--- src/rtl/strip_frame_sequencer_pkg.sv ---
// Shared types and default geometry for the WS2812B character-matrix strip sequencer.
package strip_pkg;

  localparam int DEF_NUM_CHARS = 4;
  localparam int DEF_CHAR_LEDS = 35;
  localparam int DEF_PIX_W     = 24;
  localparam int CHAN_W        = 8;

  typedef enum logic [1:0] {
    IDLE,
    LOAD,
    WAIT_READY,
    WAIT_STARTED
  } state_t;

  // GRB wire order used by the WS2812B
  typedef struct packed {
    logic [CHAN_W-1:0] g;
    logic [CHAN_W-1:0] r;
    logic [CHAN_W-1:0] b;
  } pixel_t;

endpackage

--- src/rtl/strip_frame_sequencer_refresh_prescaler.sv ---
// Free-running refresh divider with a single-level pending flag for ticks that land mid-frame.
module refresh_prescaler #(
  parameter int REFRESH_DIV_LOG2 = 17
) (
  input  logic clk20,
  input  logic reset,
  input  logic frame_en,
  input  logic busy,
  input  logic clear_pending,
  output logic start_req
);

  logic [REFRESH_DIV_LOG2-1:0] cnt;
  logic                        tick;
  logic                        pending;

  assign tick = frame_en & (&cnt);

  always_ff @(posedge clk20 or posedge reset) begin
    if (reset) begin
      cnt <= '0;
    end else begin
      cnt <= cnt + 1'b1;
    end
  end

  // Only one frame can be owed; extra ticks while busy collapse into it.
  always_ff @(posedge clk20 or posedge reset) begin
    if (reset) begin
      pending <= 1'b0;
    end else if (clear_pending) begin
      pending <= 1'b0;
    end else if (tick && busy) begin
      pending <= 1'b1;
    end
  end

  assign start_req = frame_en & (tick | pending);

endmodule

--- src/rtl/strip_frame_sequencer.sv ---
// Frame scheduler: walks every LED of the character matrix and streams pixels to ws2812b.
// Optional STRIP_DIM_EN adds dim_shift, a per-frame right shift applied to each lit channel.
module strip_frame_sequencer
  import strip_pkg::*;
#(
  parameter int NUM_CHARS        = DEF_NUM_CHARS,
  parameter int CHAR_LEDS        = DEF_CHAR_LEDS,
  parameter int PIX_W            = DEF_PIX_W,
  parameter int REFRESH_DIV_LOG2 = 17
) (
  input  logic                         clk20,
  input  logic                         reset,
  input  logic                         frame_en,
  output logic [$clog2(NUM_CHARS)-1:0] char_slot,
  input  logic [CHAR_LEDS-1:0]         char_bits,
  input  logic [PIX_W-1:0]             char_color,
  output logic [PIX_W-1:0]             pix_data,
  output logic                         pix_valid,
  output logic                         pix_latch,
  input  logic                         pix_ready,
`ifdef STRIP_DIM_EN
  input  logic [2:0]                   dim_shift,
`endif
  output logic                         frame_busy,
  output logic                         frame_done
);

  localparam int TOTAL  = NUM_CHARS * CHAR_LEDS;
  localparam int LED_W  = $clog2(TOTAL + 1);
  localparam int BIT_W  = $clog2(CHAR_LEDS);
  localparam int SLOT_W = $clog2(NUM_CHARS);

  localparam logic [LED_W-1:0]  LED_LAST  = LED_W'(TOTAL - 1);
  localparam logic [LED_W-1:0]  LED_TOTAL = LED_W'(TOTAL);
  localparam logic [BIT_W-1:0]  BIT_LAST  = BIT_W'(CHAR_LEDS - 1);
  localparam logic [SLOT_W-1:0] SLOT_LAST = SLOT_W'(NUM_CHARS - 1);

  state_t           state;
  state_t           state_nxt;
  logic [LED_W-1:0] led_idx;
  logic [BIT_W-1:0] bit_idx;
  logic             start_req;
  logic             busy;
  logic             clear_pending;
  logic             load_en;
  logic             adv_en;
  logic             rel_en;
  logic             done_en;
  pixel_t           color_px;
  pixel_t           lit_px;

  refresh_prescaler #(
    .REFRESH_DIV_LOG2(REFRESH_DIV_LOG2)
  ) u_prescaler (
    .clk20        (clk20),
    .reset        (reset),
    .frame_en     (frame_en),
    .busy         (busy),
    .clear_pending(clear_pending),
    .start_req    (start_req)
  );

  assign color_px = pixel_t'(char_color);

`ifdef STRIP_DIM_EN
  logic [2:0] dim_q;

  function automatic pixel_t dim_pixel(input pixel_t px, input logic [2:0] sh);
    pixel_t res;
    res.g = px.g >> sh;
    res.r = px.r >> sh;
    res.b = px.b >> sh;
    return res;
  endfunction

  // Brightness is frozen for the whole frame so one refresh never mixes levels.
  always_ff @(posedge clk20 or posedge reset) begin
    if (reset) begin
      dim_q <= '0;
    end else if (clear_pending) begin
      dim_q <= dim_shift;
    end
  end

  assign lit_px = dim_pixel(color_px, dim_q);
`else
  assign lit_px = color_px;
`endif

  always_ff @(posedge clk20 or posedge reset) begin
    if (reset) begin
      state <= IDLE;
    end else begin
      state <= state_nxt;
    end
  end

  always_comb begin
    state_nxt = state;
    case (state)
      IDLE:         if (start_req) state_nxt = LOAD;
      LOAD:         state_nxt = WAIT_READY;
      WAIT_READY:   if (pix_ready) state_nxt = WAIT_STARTED;
      WAIT_STARTED: if (!pix_ready) state_nxt = (led_idx < LED_TOTAL) ? LOAD : IDLE;
      default:      state_nxt = IDLE;
    endcase
  end

  // Datapath strobes decoded from the current state and the handshake.
  always_comb begin
    busy          = (state != IDLE);
    clear_pending = 1'b0;
    load_en       = 1'b0;
    adv_en        = 1'b0;
    rel_en        = 1'b0;
    done_en       = 1'b0;
    case (state)
      IDLE:         clear_pending = start_req;
      LOAD:         load_en = 1'b1;
      WAIT_READY:   adv_en = pix_ready;
      WAIT_STARTED: begin
        rel_en  = !pix_ready;
        done_en = !pix_ready && (led_idx >= LED_TOTAL);
      end
      default:      ;
    endcase
  end

  assign frame_busy = busy;

  // char_slot moves on the WAIT_READY exit, leaving WAIT_STARTED as a full ROM settle cycle.
  always_ff @(posedge clk20 or posedge reset) begin
    if (reset) begin
      led_idx    <= '0;
      bit_idx    <= '0;
      char_slot  <= '0;
      pix_data   <= '0;
      pix_valid  <= 1'b0;
      pix_latch  <= 1'b0;
      frame_done <= 1'b0;
    end else begin
      frame_done <= done_en;
      if (!busy) begin
        led_idx   <= '0;
        bit_idx   <= '0;
        char_slot <= '0;
        pix_latch <= 1'b0;
      end
      if (load_en) begin
        pix_data  <= char_bits[bit_idx] ? lit_px : '0;
        pix_latch <= (led_idx == LED_LAST);
      end
      if (adv_en) begin
        pix_valid <= 1'b1;
        led_idx   <= led_idx + 1'b1;
        if (bit_idx == BIT_LAST) begin
          bit_idx <= '0;
          if (char_slot != SLOT_LAST) begin
            char_slot <= char_slot + 1'b1;
          end
        end else begin
          bit_idx <= bit_idx + 1'b1;
        end
      end
      if (rel_en) begin
        pix_valid <= 1'b0;
      end
    end
  end

endmodule

--- config.mk ---
export PLATFORM = ihp-sg13g2
export DESIGN_NAME = strip_frame_sequencer
export DESIGN_NICKNAME = d
export VERILOG_FILES = /design/src/rtl/strip_frame_sequencer_pkg.sv /design/src/rtl/strip_frame_sequencer_refresh_prescaler.sv /design/src/rtl/strip_frame_sequencer.sv
export SDC_FILE = /design/constraint.sdc
export NUM_CORES = 1
export LEC_CHECK = 0
export BUFFER_PORTS_ARGS = -buffer_cell sg13g2_buf_2
export CAP_MARGIN = 20
export CORE_MARGIN = 24
export CORE_UTILIZATION = 40
export CTS_BUF_LIST = sg13g2_buf_4 sg13g2_buf_8 sg13g2_buf_16
export CTS_CLUSTER_DIAMETER = 200
export DETAILED_ROUTE_END_ITERATION = 7
export HOLD_SLACK_MARGIN = 0.05
export PLACE_DENSITY = 0.69
export SYNTH_ARGS = -nofsm -noshare
export SYNTH_HDL_FRONTEND = slang
export SYNTH_SLANG_ARGS = --single-unit
--- constraint.sdc ---
create_clock -name clk20 -period 4.4 [get_ports clk20]
set_input_delay 0.66 -clock clk20 [delete_from_list [all_inputs] [get_ports clk20]]
set_output_delay 0.66 -clock clk20 [all_outputs]
set_load 0.01 [all_outputs]
======== Word level (Yosys, flattened, before mapping) ========
Cells that the tools add are included.
storage, ports and cells
  input bits .............................. 63
  register bits after elaboration ......... 63
  output and inout port bits .............. 30
  word-level logic and storage cells ...... 68
cells by class
  magnitude comparators ................... 3
  bitwise logic cells ..................... 3
  mux-type cells .......................... 28
  add/subtract/negate cells ............... 4
  equality and inequality tests ........... 11
  reduce and logical (&&, ||, !) cells .... 9
operators with widths
  operator                                              count
  2-to-1 mux 24 bit                                     1
  2-to-1 mux 6 bit                                      3
  adder 17 x 1 -> 17 bit (second input constant)        1
  AND reduction 17 bit                                  1
  2-to-1 mux 8 bit                                      2
  2-to-1 mux 2 bit                                      7
  2-to-1 mux 1 bit                                      13
  adder 8 x 1 -> 8 bit (second input constant)          1
  equality test 8 bit (second input constant)           1
  >= comparator 8 bit (second input constant)           1
  < comparator 8 bit (second input constant)            1
  != test 2 bit (second input constant)                 4
  one-hot mux 2 bit (4 select lines)                    1
  < comparator 6 x 7 -> 1 bit (second input constant)   1
  adder 6 x 1 -> 6 bit (second input constant)          1
  binary-select mux 1 bit (select 6 bit)                1
  equality test 6 bit (second input constant)           1
  nonzero test 2 bit                                    3
  equality test 2 bit (second input constant)           2
  != test 2 x 1 -> 1 bit (second input constant)        2
  AND reduction 3 bit                                   1
  adder 2 x 1 -> 2 bit (second input constant)          1
  bitwise AND 1 bit                                     2
  equality test 2 x 1 -> 1 bit (second input constant)  1
  other kinds (4)                                       5

======== Depth between registers and ports, before layout ========
Gate-level depths: netlist (run 1).
  depth after elaboration ................. 6
  depth in mapped cells ................... 9
  depth with buffers taken out ............ 5

======== By module ========
A second synthesis (run 1) with hierarchy kept.
second synthesis, totals
  cell total of the unflattened synthesis .. 339
  area total of the unflattened synthesis .. 6383.0 um^2
by module, submodules not included
  module                 cells an instance  instances  seq. area each (um^2)  area each (um^2)
  strip_frame_sequencer  267                1          2204.5                 4900.6
  refresh_prescaler      72                 1          881.8                  1482.4

======== Worst setup path before layout (run 1) ========
OpenSTA, ideal clock, no wires.
  kind .................................... input port to flip-flop
  from .................................... in char_bits[14]
  to ...................................... reg pix_data[0]
  arrival time ............................ 1382 ps
  path buffers ............................ 2
  setup slack ............................. 2896 ps
  stages on the path ...................... 7
  setup time .............................. 122 ps
  cells stage by stage .................... mux2_1 -> mux4_1 -> o21ai_1 -> buf_1 -> buf_2 -> or2_1 -> o21ai_1
between the ends
  longest elaborated chain between the ends .. 3
RTL lines
  element                                 line                          source
  start: declaration                      strip_frame_sequencer.sv:15   input logic [CHAR_LEDS-1:0] char_bits,
  binary-select mux 1 bit (select 6 bit)  strip_frame_sequencer.sv:150  pix_data <= char_bits[bit_idx] ? lit_px : '0;
  2-to-1 mux 1 bit (not written as such)  strip_frame_sequencer.sv:150
  2-to-1 mux 24 bit                       strip_frame_sequencer.sv:150
  end signal: assignment                  strip_frame_sequencer.sv:150
  end: declaration                        strip_frame_sequencer.sv:17   output logic [PIX_W-1:0] pix_data,
No other way between the ends. The select of a mux whose other input is x is not followed.
A chain may end at the register's enable or synchronous reset.

======== Final worst setup path (run 1) ========
  from .................................... reg bit_idx[0]
  to ...................................... reg pix_data[15]
between the ends
  longest elaborated chain between the ends .. 3
RTL lines
  element                                 line                          source
  start: declaration                      strip_frame_sequencer.sv:41   logic [BIT_W-1:0] bit_idx;
  start signal: assignment                strip_frame_sequencer.sv:162  bit_idx <= bit_idx + 1'b1;
  binary-select mux 1 bit (select 6 bit)  strip_frame_sequencer.sv:150
  2-to-1 mux 1 bit (not written as such)  strip_frame_sequencer.sv:150
  2-to-1 mux 24 bit                       strip_frame_sequencer.sv:150
No other way between the ends. The select of a mux whose other input is x is not followed.

==> results of run 1 <==
[where the power goes]
| group | internal (mW) | total [mW] | switching, mW |
|---|---|---|---|
| Combinational | 0.211 | 0.466 | 0.255 |
| Clock | 0.555 | 0.754 | 0.199 |
| Sequential | 0.930 | 0.975 | 0.0447 |
[worst max path at each step]
stage | startpoint | to | slack [ns] | cells after the start
2_1_floorplan | reset | bit_idx[0]$_DFFE_PP0P_ | 2.43 | 1
3_3_place_gp | bit_idx[0]$_DFFE_PP0P_ | pix_data[11]$_DFFE_PP0P_ | 2.28 | 10
3_5_place_dp | bit_idx[0]$_DFFE_PP0P_ | pix_data[15]$_DFFE_PP0P_ | 2.26 | 10
4_1_cts | bit_idx[0]$_DFFE_PP0P_ | pix_data[15]$_DFFE_PP0P_ | 2.25 | 10
5_1_grt | bit_idx[0]$_DFFE_PP0P_ | pix_data[10]$_DFFE_PP0P_ | 2.09 | 10
6_report | bit_idx[0]$_DFFE_PP0P_ | pix_data[15]$_DFFE_PP0P_ | 2.24 | 10
[worst register-to-register path, stage by stage, from the launching register on]
cell and delay [ns]:
sg13g2_dfrbpq_1 0.24, sg13g2_buf_1 0.20, sg13g2_buf_1 0.21, sg13g2_buf_1 0.24, sg13g2_mux2_1 0.23, sg13g2_mux4_1 0.19
sg13g2_o21ai_1 0.23, sg13g2_buf_1 0.19, sg13g2_buf_1 0.15, sg13g2_or2_1 0.11, sg13g2_o21ai_1 0.06
[cell usage in the layout, fill, tap and decap left out, types with 13 or more instances in the layout]
cell / n
sg13g2_o21ai_1: 74
sg13g2_buf_2: 92
sg13g2_a22oi_1: 26
sg13g2_inv_1: 16
sg13g2_mux2_1: 13
sg13g2_or2_1: 25
sg13g2_buf_1: 37
sg13g2_nor2_1: 13
sg13g2_nand2_1: 21
sg13g2_buf_16: 16
sg13g2_dfrbpq_1: 63
[registers in the layout, summed over array words and instances, names as in the netlist]
signal and cells:
bit_idx 6, char_slot 2, frame_done 1, led_idx 8, pix_data 24, pix_latch 1, pix_valid 1, state 2
u_prescaler.cnt 17, u_prescaler.pending 1
[through the flow]
stage / std cells / power (mW) / cell area, um^2 / utilization [%]
2_1_floorplan: 361 / 1.32 / 6210 / -
3_3_place_gp: 463 / 1.43 / 6990 / 46.5
3_5_place_dp: 463 / 1.44 / 6990 / 46.5
4_1_cts: 481 / 2.21 / 7740 / 51.5
5_1_grt: 481 / 2.29 / 7740 / 51.5
6_report: 481 / 2.20 / 7740 / 51.5
[area by class of cell]
type | count | area share [%]
flip-flops and latches | 63 | 39.9
multi-input cells | 256 | 35.2
repair buffers | 129 | 14.3
clock buffers | 17 | 9.56
inverters | 15 | 1.05
clock inverters | 1 | 0.0703
[metal layers]
metal   part of all wire [%]  vias up  wire length [um]
Metal1                     -     1578                 -
Metal2                    58     1292              7660
Metal3                    39       81              5100
Metal4                   2.6        3               340
Metal5                 0.046        -                 6
[synth_stat cells, drive strengths merged (7+ instances only)]
cell type   n  area share [%]
nand3       8             1.2
a21oi       8             1.2
dfrbpq     63              50
inv        15             1.3
mux2       13             3.8
nor2       14             1.7
buf        27             5.1
nand4       7             1.2
nand2b      7             1.0
a22oi      26             4.5
nand2      21             2.5
xnor2      11             2.6
o21ai      74              11
or2        25             3.7
[cells by family after synthesis]
group | share of synthesized area, %
buffers and inverters | 6.38
AND/OR/NAND/NOR | 15.6
flip-flops | 49.7
multiplexers | 6.26
XOR/XNOR | 3.98
AO/OA/AOI/OAI | 18.0
==> summary by stage, run 1 <==
Timing
Timing would allow up to 464 MHz. The accumulated negative setup slack is 0 ns. The max-fanout violation count came to 1. Setup repair after global routing left no endpoint under its margin.

The tightest hold path in the finished design has a slack of 0.282 ns. The worst slew margin relative to its limit is 81.4%. For the pin with the worst max-slew slack, the measured transition is between 0.4 and 0.5 ns.

Setup violations remaining at the end of the flow were counted as 0. Once routing completed, OpenROAD measured the worst setup slack at between 2 and 2.5 ns. The part of the cycle the worst path needs is 49.0%. Subtracting the final worst setup slack from the clock period gives 2.16 ns. Clock skew on the completed layout was measured at ~0.013 ns. The number of hold violations in the final report is 0. The number of max-slew violations in the final report is 0.

Global route
Global routing consumed, on the Metal4 layer, 0.0460% of the routing resources. The Metal2 track demand over resource is 15.9%. The initial antenna violation count is 0. The via count of the first global-routing pass is 2978. The layer flagged by global routing as most heavily used is Metal2. For this run the aggregate overflow at the end of global routing stands at 0. In the global route stage, Metal3 resource usage came out at around 8.6%. Global routing used approximately 6% of the available tracks. The pin count of the biggest net entering global routing is 17. The wire length of the first global-routing pass is approximately 20000 um.

Setup path
The data required time at the worst endpoint is 4.73 ns. The signal on the critical path passes through buf_1 > buf_1 > buf_1 > mux2_1 > mux4_1 > o21ai_1 > buf_1 > buf_1 > or2_1 > o21ai_1. The count of cells along the worst register-to-register path is 10.

In this design, the critical path's most frequently occurring cell is sg13g2_buf_1. The number of buffer and inverter stages on the critical path is 5. The launching point of the worst reg2reg path is bit_idx[0]$_DFFE_PP0P_.

The cell with the largest stage delay on the worst path is sg13g2_dfrbpq_1. Grouping stages by cell kind, the critical path spends the most delay in buffers and inverters. The arrival time reported for the critical path endpoint is between 2 and 2.5 ns. The maximum fanout count along the critical path is 8.

The worst setup path is captured at a flip-flop. In this run the critical register-to-register path is captured at pix_data[15]$_DFFE_PP0P_. The minimum setup slack among reg-to-reg paths is 2.24 ns. The critical path in this run is classified as reg2reg. STA classifies the critical path startpoint as a flip-flop. The largest single stage delay on the critical path is 0.24 ns.

Clock network
The clock insertion delay at the later pin of the skew report is ~0.46 ns. The TritonCTS clock tree is built. The TritonCTS sink count is between 60 and 70. Clock-pin slew was measured on the worst setup and hold paths at ~0.03 ns.

The H-tree depth is 4. The number of clock buffers added by TritonCTS is 17. After clock tree synthesis, the flow added hold-fix buffers numbering 0. CTS placed an instance of sg13g2_buf_4 at the clock tree root.

The buffers inserted during post-CTS setup optimization is 0. In this run the deepest clock path goes through 2 buffers. The count of instances resized after the clock tree is built is 0.

Yosys
After synthesis, flip-flops and latches occupy approximately half of the total area. After synthesis the cells add up to ~6200 um^2. The number of nets in the synthesized netlist is about 420. The number of distinct library cells after synthesis is 31. The warning count from the yosys run is 1.

The post-synthesis sequential element count is 63. Among all flip-flop cells after synthesis, the most frequent one is sg13g2_dfrbpq_1. The number of instances in the synthesized netlist is 361. The mean area per synthesized cell is ~17 um^2.

Placement
The global placement routability congestion is 0.513. The HPWL after detailed placement is 10400 um. Buffers placed on the I/O ports in this run total 92. The post-placement worst setup slack is about 2.3 ns.

Routing
The number of routed nets with antenna violations is 0. The detailed-route via count is approximately 3000. The total iterations of the first detailed-routing run is 4. In the routed layout, each cell is associated on average with a via count of 6.14. After detailed routing, the average wire length per cell comes to 27.3 um.

The number of DRC markers in iteration 0 is 115. Wires add up to 13100 um. The DRC violation count after routing is 0.

Flow run
Across the run, the number of max-cap violations was 0.

Pwr
IR analysis of the VDD net gives a maximum drop of between 4 and 5 mV. The leakage power figure is 506 nW. The total power per unit cell area is 284 nW/um^2.

Final layout
Relative to the synthesized area, the layout overhead comes to 24.7%. The antenna diode count is 0. The final layout contains 545 nets. Summing all flip-flop and latch instances after layout gives 3090 um^2. Summing all multi-input logic gate instances after layout gives 2720 um^2. Cells with a size suffix above 1 make up 23.5% of the layout. The filler cells instantiated in the layout total between 800 and 900.

Floorplan
The total die area is 29800 um^2. The effective utilization at floorplan is 41.3%. The die extent in x is 173 um.

The well tap count is 0. The floorplan has 32 rows. The die outline height is 173 um.

The core region is 15000 um^2. The I/O pin count is 93.

Min path
The worst-case hold path end point is u_prescaler.cnt[7]$_DFF_PP0_. The startpoint identified for the worst hold timing path is u_prescaler.cnt[7]$_DFF_PP0_. Along the worst hold path, the cell count comes to 1.

In this run the worst hold path is classified as reg2reg.

Status
The checks that failed: fanout limit. The flow ran to the end, but the final reports show violations.
Note: power is estimated with default switching activity, not from simulation.
==> inputs of run 2 (changes only) <==
- PLACE_DENSITY: 0.69 -> 0.72
- clock period: 4.4 -> 1.9 ns (I/O delays scaled with it)
==> run 2 against run 1 <==
  * The flow still finishes with violations (fanout limit)
  * Global-route usage rose by 0.44 points
  * Die area did not move
  * Sequential cell count did not move
  * Critical path type unchanged
  * Count of clock-buffer cells in the layout did not move
  * Highest routed layer is now Metal4
  * Critical endpoint is now pix_data[3]$_DFFE_PP0P_
==> summary by stage, run 2 (synthesis results as in run 1) <==
Global route
The global routing Metal3 resource utilization came to 8.60% (+0.012 points). The global routing stage identified its most utilized layer as Metal2. The global-route usage over all layers is 6.37% (+0.44 points). The Metal2 track demand over resource is 17.9% (+2.0 points).

The residual overflow from global routing is 0 (unchanged). The wire length of the first global-routing pass was 21400 um (+8.8%). The global-route track usage on Metal4 is 0.0766% (+0.031 points). The via count of the first global-routing pass came to 3230 (+8.5%). The initial antenna violation count is 0 (unchanged). The pin count of the biggest net entering global routing is 17 (unchanged).

Final layout
The area taken by multi-input logic gates was 2720 um^2 (unchanged). The final non-filler cell total came to 509 (+5.8%). The count of filler cells inserted in the layout is 819 (-5.0%). The final net count is 573 (+5.1%).

Leaving out fill and tap cells, the most frequent cell in the layout is sg13g2_buf_2. The flip-flop count of the largest register after layout came to 24 (unchanged). The largest registers in the layout are pix_data: 24 flops, u_prescaler.cnt: 17 flops, led_idx: 8 flops. The proportion of layout cells with a drive suffix above 1 is 22.6% (-0.90 points). The antenna diode count came to 0 (unchanged). The growth of design area from synthesis to finish is 31.7%.

In the layout the commonest cells are sg13g2_buf_2, sg13g2_o21ai_1, sg13g2_dfrbpq_1. The sequential cell area is 3090 um^2 (unchanged). The register with the most flip-flops in the final layout is pix_data.

Placement
The post-placement worst setup slack came to 0.311 ns (-1.95 ns). The HPWL reported at the end of detailed placement is 10700 um (+3.6%). The cell total after placement is 466 (+0.65%).

The global placement routability congestion is 0.519 (+1.0%). The number of buffer cells added on primary ports is 92 (unchanged).

Status
The checks that failed: fanout limit. The run finished, with violations left.

Pwr
The part of the total power dissipated in the clock network is 34.1% (-0.3 points). The switching power was 1.16 mW (+130%). The net switching share of the total power came to 22.7% (about the same). The internal power component is 3.96 mW (+130%). The share of total power in combinational logic is 21.5% (+0.3 points).

The worst ir drop on vdd was 10.1 mV (+130%). The total power per unit cell area is 626 nW/um^2 (+120%). The portion of total power attributed to sequential cells is 44.4% (about the same). The leakage power figure was 493 nW (-2.5%). The overall power of the completed layout is 5.12 mW (+130%).

Floorplan
The I/O pin count is 93 (unchanged). The area inside the core boundary is 15000 um^2 (unchanged). The well tap count came to 0 (unchanged). The effective utilization at floorplan is 41.3% (unchanged). The die extent in x is 173 um (unchanged). The die outline height is 173 um (unchanged).

The number of placement rows is 32 (unchanged). The total die area is 29800 um^2 (unchanged).

Timing
The number of hold violations in the final report came to 0 (unchanged). The part of the cycle the worst path needs is 83.4% (+34 points). The number of endpoints failing setup at the final stage is 0 (unchanged). The max-fanout violation count is 1 (unchanged). The number of max-slew violations in the final report was 0 (unchanged). The worst slew margin relative to its limit was 82.9% (+1.4 points).

The worst path setup slack after routing came to 0.315 ns (-1.93 ns). Setup repair after global routing left no endpoint under its margin. The shortest period the worst path allows is 1.58 ns (-0.572 ns). The transition time at the pin with the least slew margin is 0.429 ns (-0.0361 ns).

The accumulated negative setup slack is 0 ns (unchanged). The clock skew came to 0.0162 ns (+0.00369 ns). The maximum operating frequency was 631 MHz (+36%).

Setup path
The count of cells along the worst register-to-register path was 7 (-3). The arrival time reported for the critical path endpoint came to 1.91 ns (-0.58 ns). The capture instance of the worst register-to-register path is pix_data[3]$_DFFE_PP0P_. The category of cells accounting for the largest share of critical-path delay is buffers and inverters. The capturing element type of the critical path is a flip-flop. The maximum fanout count along the critical path came to 8 (unchanged). The kind of critical path is reg2reg. The startpoint kind of the worst setup timing path is a flip-flop.

The maximum single-stage delay on the critical path came to 0.25 ns (about the same). The number of buffer and inverter stages on the critical path is 2 (-3). The launching point of the worst reg2reg path is bit_idx[0]$_DFFE_PP0P_.

The signal on the critical path passes through buf_1 > mux2_1 > mux4_1 > o21ai_1 > buf_1 > or2_1 > o21ai_1. The data required time at the worst endpoint is 2.23 ns (-2.50 ns). The minimum setup slack among reg-to-reg paths is 0.32 ns (-1.93 ns).

For this design, the slowest cell found on the critical path is sg13g2_dfrbpq_1.

Routing
The average detailed-routed wire length per instance came to 27.2 um (about the same). The DRC violation count after routing is 0 (unchanged). The total iterations of the first detailed-routing run came to 4 (unchanged).

The number of DRC markers in iteration 0 is 151 (+31%). The number of routed nets with antenna violations is 0 (unchanged). The detailed-route via count came to 3161 (+7.0%). The total wire length after detailed routing is 13900 um (+5.7%). The routed via count divided by cell count is 6.21 (+1.1%).

Min path
The worst hold path startpoint is pix_ready. The number of instances on the worst hold path is 3 (+2). The worst-case hold path end point is pix_valid$_DFFE_PP0P_. The class of the tightest hold or removal check is in2reg.

Clock network
The TritonCTS sink count is 63 (unchanged). The clock edge transition at the registers on the reported setup and hold paths was 0.03 ns (about the same). The clock insertion delay at the later pin of the skew report came to 0.46 ns (about the same). The root buffer cell is sg13g2_buf_4.

TritonCTS built the clock tree. The count of instances resized after the clock tree is built is 0 (unchanged). The number of buffers added by the clock tree synthesis step is 17 (unchanged). The H-tree depth is 4 (unchanged). The maximum number of buffers from clock root to sink is 2 (unchanged).

Flow run
The total of max-cap violations came to 0 (unchanged).
==> run 2: changes by cell type in the layout (fill, tap and decap cells not counted), sizes merged <==
cell,previous run,this run
buf,146,149
dlygate4sd3,0,25
==> run 2: what timing repair did <==
action                                  CTS  global route
setup buffers                             0             0
endpoints found under the setup margin    0             0
endpoints found under the hold margin    25             0
hold buffers                             25             0
==> run 2: power groups by stage <==
| stage | logic [mW] | registers (mW) | clock network, mW |
|---|---|---|---|
| finish | 1.10 | 2.27 | 1.75 |
| global route | 1.23 | 2.29 | 1.84 |
| CTS | 1.11 | 2.27 | 1.77 |
| detailed placement | 1.07 | 2.29 | 0 |
| global placement | 1.03 | 2.28 | 0 |
| floorplan | 0.775 | 2.29 | 0 |
==> run 2: area by class of cell <==
type	count	share of cell area, %
flip-flops and latches	63	37.8
multi-input cells	256	33.3
repair buffers	157	18.8
clock buffers	17	9.06
inverters	15	0.999
clock inverters	1	0.0666
==> run 2: worst register-to-register path, stage delays in order, from the launching register on <==
cell and delay, ns:
sg13g2_dfrbpq_1 0.25, sg13g2_buf_1 0.24, sg13g2_mux2_1 0.21, sg13g2_mux4_1 0.19, sg13g2_o21ai_1 0.19, sg13g2_buf_1 0.20, sg13g2_or2_1 0.12, sg13g2_o21ai_1 0.07
==> run 2: through the flow <==
stage | utilization (%) | hold slack (ns) | instance area [um^2]
final | 54.4 | 0.0855 | 8170
after global routing | 54.4 | 0.0789 | 8170
after global placement | 46.7 | 0.269 | 7020
after detailed placement | 46.7 | 0.273 | 7020
after floorplan | - | 0.259 | 6210
after CTS | 54.4 | 0.0687 | 8170
==> run 2: metal layers <==
metal / share of wire, % / up-vias / wire [um]
Metal2: 56 / 1440 / 7820
Metal3: 39 / 92 / 5430
Metal4: 4.3 / 0 / 602
Metal1: - / 1629 / -
Metal5: 0 / - / 0
==> run 2: worst max path at each step <==
| stage | cells past startpoint | start | endpoint | slack [ns] |
|---|---|---|---|---|
| final | 7 | bit_idx[0]$_DFFE_PP0P_ | pix_data[3]$_DFFE_PP0P_ | 0.32 |
| after global routing | 7 | bit_idx[0]$_DFFE_PP0P_ | pix_data[19]$_DFFE_PP0P_ | 0.17 |
| after CTS | 7 | bit_idx[0]$_DFFE_PP0P_ | pix_data[3]$_DFFE_PP0P_ | 0.30 |
| after detailed placement | 7 | bit_idx[0]$_DFFE_PP0P_ | pix_data[4]$_DFFE_PP0P_ | 0.31 |
| after global placement | 7 | bit_idx[0]$_DFFE_PP0P_ | pix_data[3]$_DFFE_PP0P_ | 0.38 |
| after floorplan | 1 | reset | bit_idx[0]$_DFFE_PP0P_ | 0.30 |
==> inputs of run 3 (changes only) <==
- clock period: 1.9 -> 1.45 ns (I/O delays scaled with it)
==> run 3 against run 2 <==
  * The run still ends with fanout limit unresolved
  * Maximum frequency rose by 17%
  * Sequential cell count did not move
  * Clock skew fell by 0.00057 ns
  * Final area rose by 1.6%
  * Wire length fell by 0.45%
  * Critical path depth rose by 1
  * Total power rose by 32%
  * Non-clock buffer count rose by 14
  * Die area did not move
  * Largest cell class unchanged
==> summary by stage, run 3 (synthesis results as in run 1) <==
Timing
The number of max-slew violations in the final report is 0 (unchanged). The accumulated negative setup slack is 0 ns (unchanged). The part of the cycle the worst path needs is 93.8% (+10 points). The worst slew margin relative to its limit came to 86.8% (+4.0 points). The worst path setup slack after routing is 0.0902 ns (-0.225 ns). Setup repair after global routing left no endpoint under its margin. The number of hold violations in the final report was 0 (unchanged). The max-fanout violation count was 1 (unchanged). The shortest period the worst path allows is 1.36 ns (-0.225 ns). The number of endpoints failing setup at the final stage is 0 (unchanged). The clock skew is 0.0156 ns (-0.000567 ns).

The maximum operating frequency came to 735 MHz (+17%). The worst hold margin is 0.113 ns (+0.0277 ns). The transition time at the pin with the least slew margin came to 0.330 ns (-0.0994 ns).

Global route
The initial antenna violation count came to 0 (unchanged). The wire length of the first global-routing pass came to 20800 um (-2.7%). The pin count of the biggest net entering global routing was 17 (unchanged). The residual overflow from global routing is 0 (unchanged). The via count of the first global-routing pass is 3132 (-3.0%).

The global-route usage over all layers is 6.23% (-0.14 points).

Setup path
The arrival time reported for the critical path endpoint is 1.70 ns (-0.21 ns). The count of cells along the worst register-to-register path is 8 (+1). The worst setup path is launched from a flip-flop. The launching point of the worst reg2reg path is bit_idx[0]$_DFFE_PP0P_. The worst register-to-register path ends at pix_data[6]$_DFFE_PP0P_. The minimum setup slack among reg-to-reg paths was 0.09 ns (-0.23 ns). The data required time at the worst endpoint is 1.79 ns (-0.44 ns). The capturing element type of the critical path is a flip-flop. The maximum fanout count along the critical path is 8 (unchanged). The critical path is of the reg2reg type.

Pwr
The worst ir drop on vdd is 13.4 mV (+33%). The total power per unit cell area is 813 nW/um^2 (+30%). The leakage power figure is 486 nW (-1.5%).

Final layout
The flip-flop count of the largest register after layout is 24 (unchanged). The most common cell after layout, fill and taps aside is sg13g2_buf_2. The proportion of layout cells with a drive suffix above 1 is 23.7% (+1.1 points). The area growth from synthesis to layout is 33.9%. The library cells used most frequently in the layout, excluding fill and tap cells, are sg13g2_buf_2, sg13g2_o21ai_1, sg13g2_dfrbpq_1. The final net count was 587 (+2.4%).

The largest registers in the layout are pix_data: 24 flops, u_prescaler.cnt: 17 flops, led_idx: 8 flops. The register with the most flip-flops in the final layout is pix_data. The area taken by multi-input logic gates came to 2730 um^2 (+0.13%). The count of filler cells inserted in the layout is 809 (-1.2%). The antenna diode count is 0 (unchanged).

The sequential cell area was 3090 um^2 (unchanged).

Status
The final reports fail on fanout limit. The flow ran to the end, but the final reports show violations.

Clock network
The maximum number of buffers from clock root to sink is 2 (unchanged). The TritonCTS sink count is 63 (unchanged). The H-tree depth was 4 (unchanged). The TritonCTS clock tree is built. The tree is rooted in a sg13g2_buf_4. The number of buffers added by the clock tree synthesis step is 17 (unchanged). The clock insertion delay at the later pin of the skew report is 0.46 ns (about the same).

The clock edge transition at the registers on the reported setup and hold paths is 0.03 ns (about the same).

Placement
The post-placement worst setup slack is 0.0155 ns (-0.296 ns). The number of buffer cells added on primary ports was 92 (unchanged). The HPWL reported at the end of detailed placement was 10700 um (-0.58%). The global placement routability congestion is 0.531 (+2.4%).

Floorplan
The die extent in x is 173 um (unchanged). The die outline height came to 173 um (unchanged). The number of placement rows is 32 (unchanged). The effective utilization at floorplan was 41.3% (unchanged).

The well tap count is 0 (unchanged). The area inside the core boundary came to 15000 um^2 (unchanged). The I/O pin count is 93 (unchanged).

The total die area was 29800 um^2 (unchanged).

Routing
The total iterations of the first detailed-routing run is 4 (unchanged). The number of routed nets with antenna violations is 0 (unchanged). The routed via count divided by cell count is 6.05 (-2.6%). The average detailed-routed wire length per instance is 26.4 um (-3.1%).

The number of DRC markers in iteration 0 is 177 (+17%). The detailed-route via count came to 3162 (+0.032%). The DRC violation count after routing is 0 (unchanged). The total wire length after detailed routing is 13800 um (-0.45%).

Min path
The path class of the tightest hold or removal check is in2async.

Flow run
The total of max-cap violations is 0 (unchanged).
## run 3: final cells by class
class,count,share of cell area [%]
flip-flops and latches,63,37.1
multi-input cells,256,32.8
repair buffers,171,20.0
clock buffers,17,8.91
inverters,15,1.00
clock inverters,1,0.0655
## run 3: worst max path at each step
| stage | startpoint | slack, ns | end |
|---|---|---|---|
| after floorplan | bit_idx[0]$_DFFE_PP0P_ | 0.23 | pix_data[0]$_DFFE_PP0P_ |
| after global placement | bit_idx[0]$_DFFE_PP0P_ | 0.04 | pix_data[4]$_DFFE_PP0P_ |
| after detailed placement | bit_idx[0]$_DFFE_PP0P_ | 0.02 | pix_data[6]$_DFFE_PP0P_ |
| after CTS | bit_idx[0]$_DFFE_PP0P_ | 0.009 | pix_data[6]$_DFFE_PP0P_ |
| after global routing | bit_idx[0]$_DFFE_PP0P_ | 0.002 | pix_data[6]$_DFFE_PP0P_ |
| final | bit_idx[0]$_DFFE_PP0P_ | 0.09 | pix_data[6]$_DFFE_PP0P_ |
## run 3: through the flow
step                      util [%]  std cells  instance area [um^2]  total power, mW
after detailed placement      47.3        477                  7110             4.43
after floorplan                  -        361                  6210             4.01
after global placement        47.3        477                  7110             4.38
after CTS                     55.1        521                  8280             6.78
after global routing          55.2        523                  8310             7.07
final                         55.2        523                  8310             6.75
## run 3: routing by layer
layer	wire [um]	part of all wire, %	global-route usage (%)
Metal2	7960	58	17.0
Metal3	5490	40	8.84
Metal4	343	2.5	0
Metal5	0	0	0
## run 3: worst max-delay path: stages (launching register included)
cell and delay (ns):
sg13g2_dfrbpq_1 0.19, sg13g2_buf_1 0.13, sg13g2_mux2_1 0.19, sg13g2_mux4_1 0.19, sg13g2_o21ai_1 0.12, sg13g2_buf_2 0.14
sg13g2_buf_2 0.12, sg13g2_or2_1 0.09, sg13g2_o21ai_1 0.06
## run 3: timing repair
action                                  in CTS  in global routing
endpoints found under the setup margin       0                  9
hold endpoints to repair                    28                  0
hold buffers                                26                  0
setup buffers                                0                  2
gates resized for setup                      0                  4
## run 3: power by group
part / switching [mW] / internal (mW)
logic: 0.786 / 0.716
clock network: 0.604 / 1.69
registers: 0.139 / 2.82
total: 1.53 / 5.22
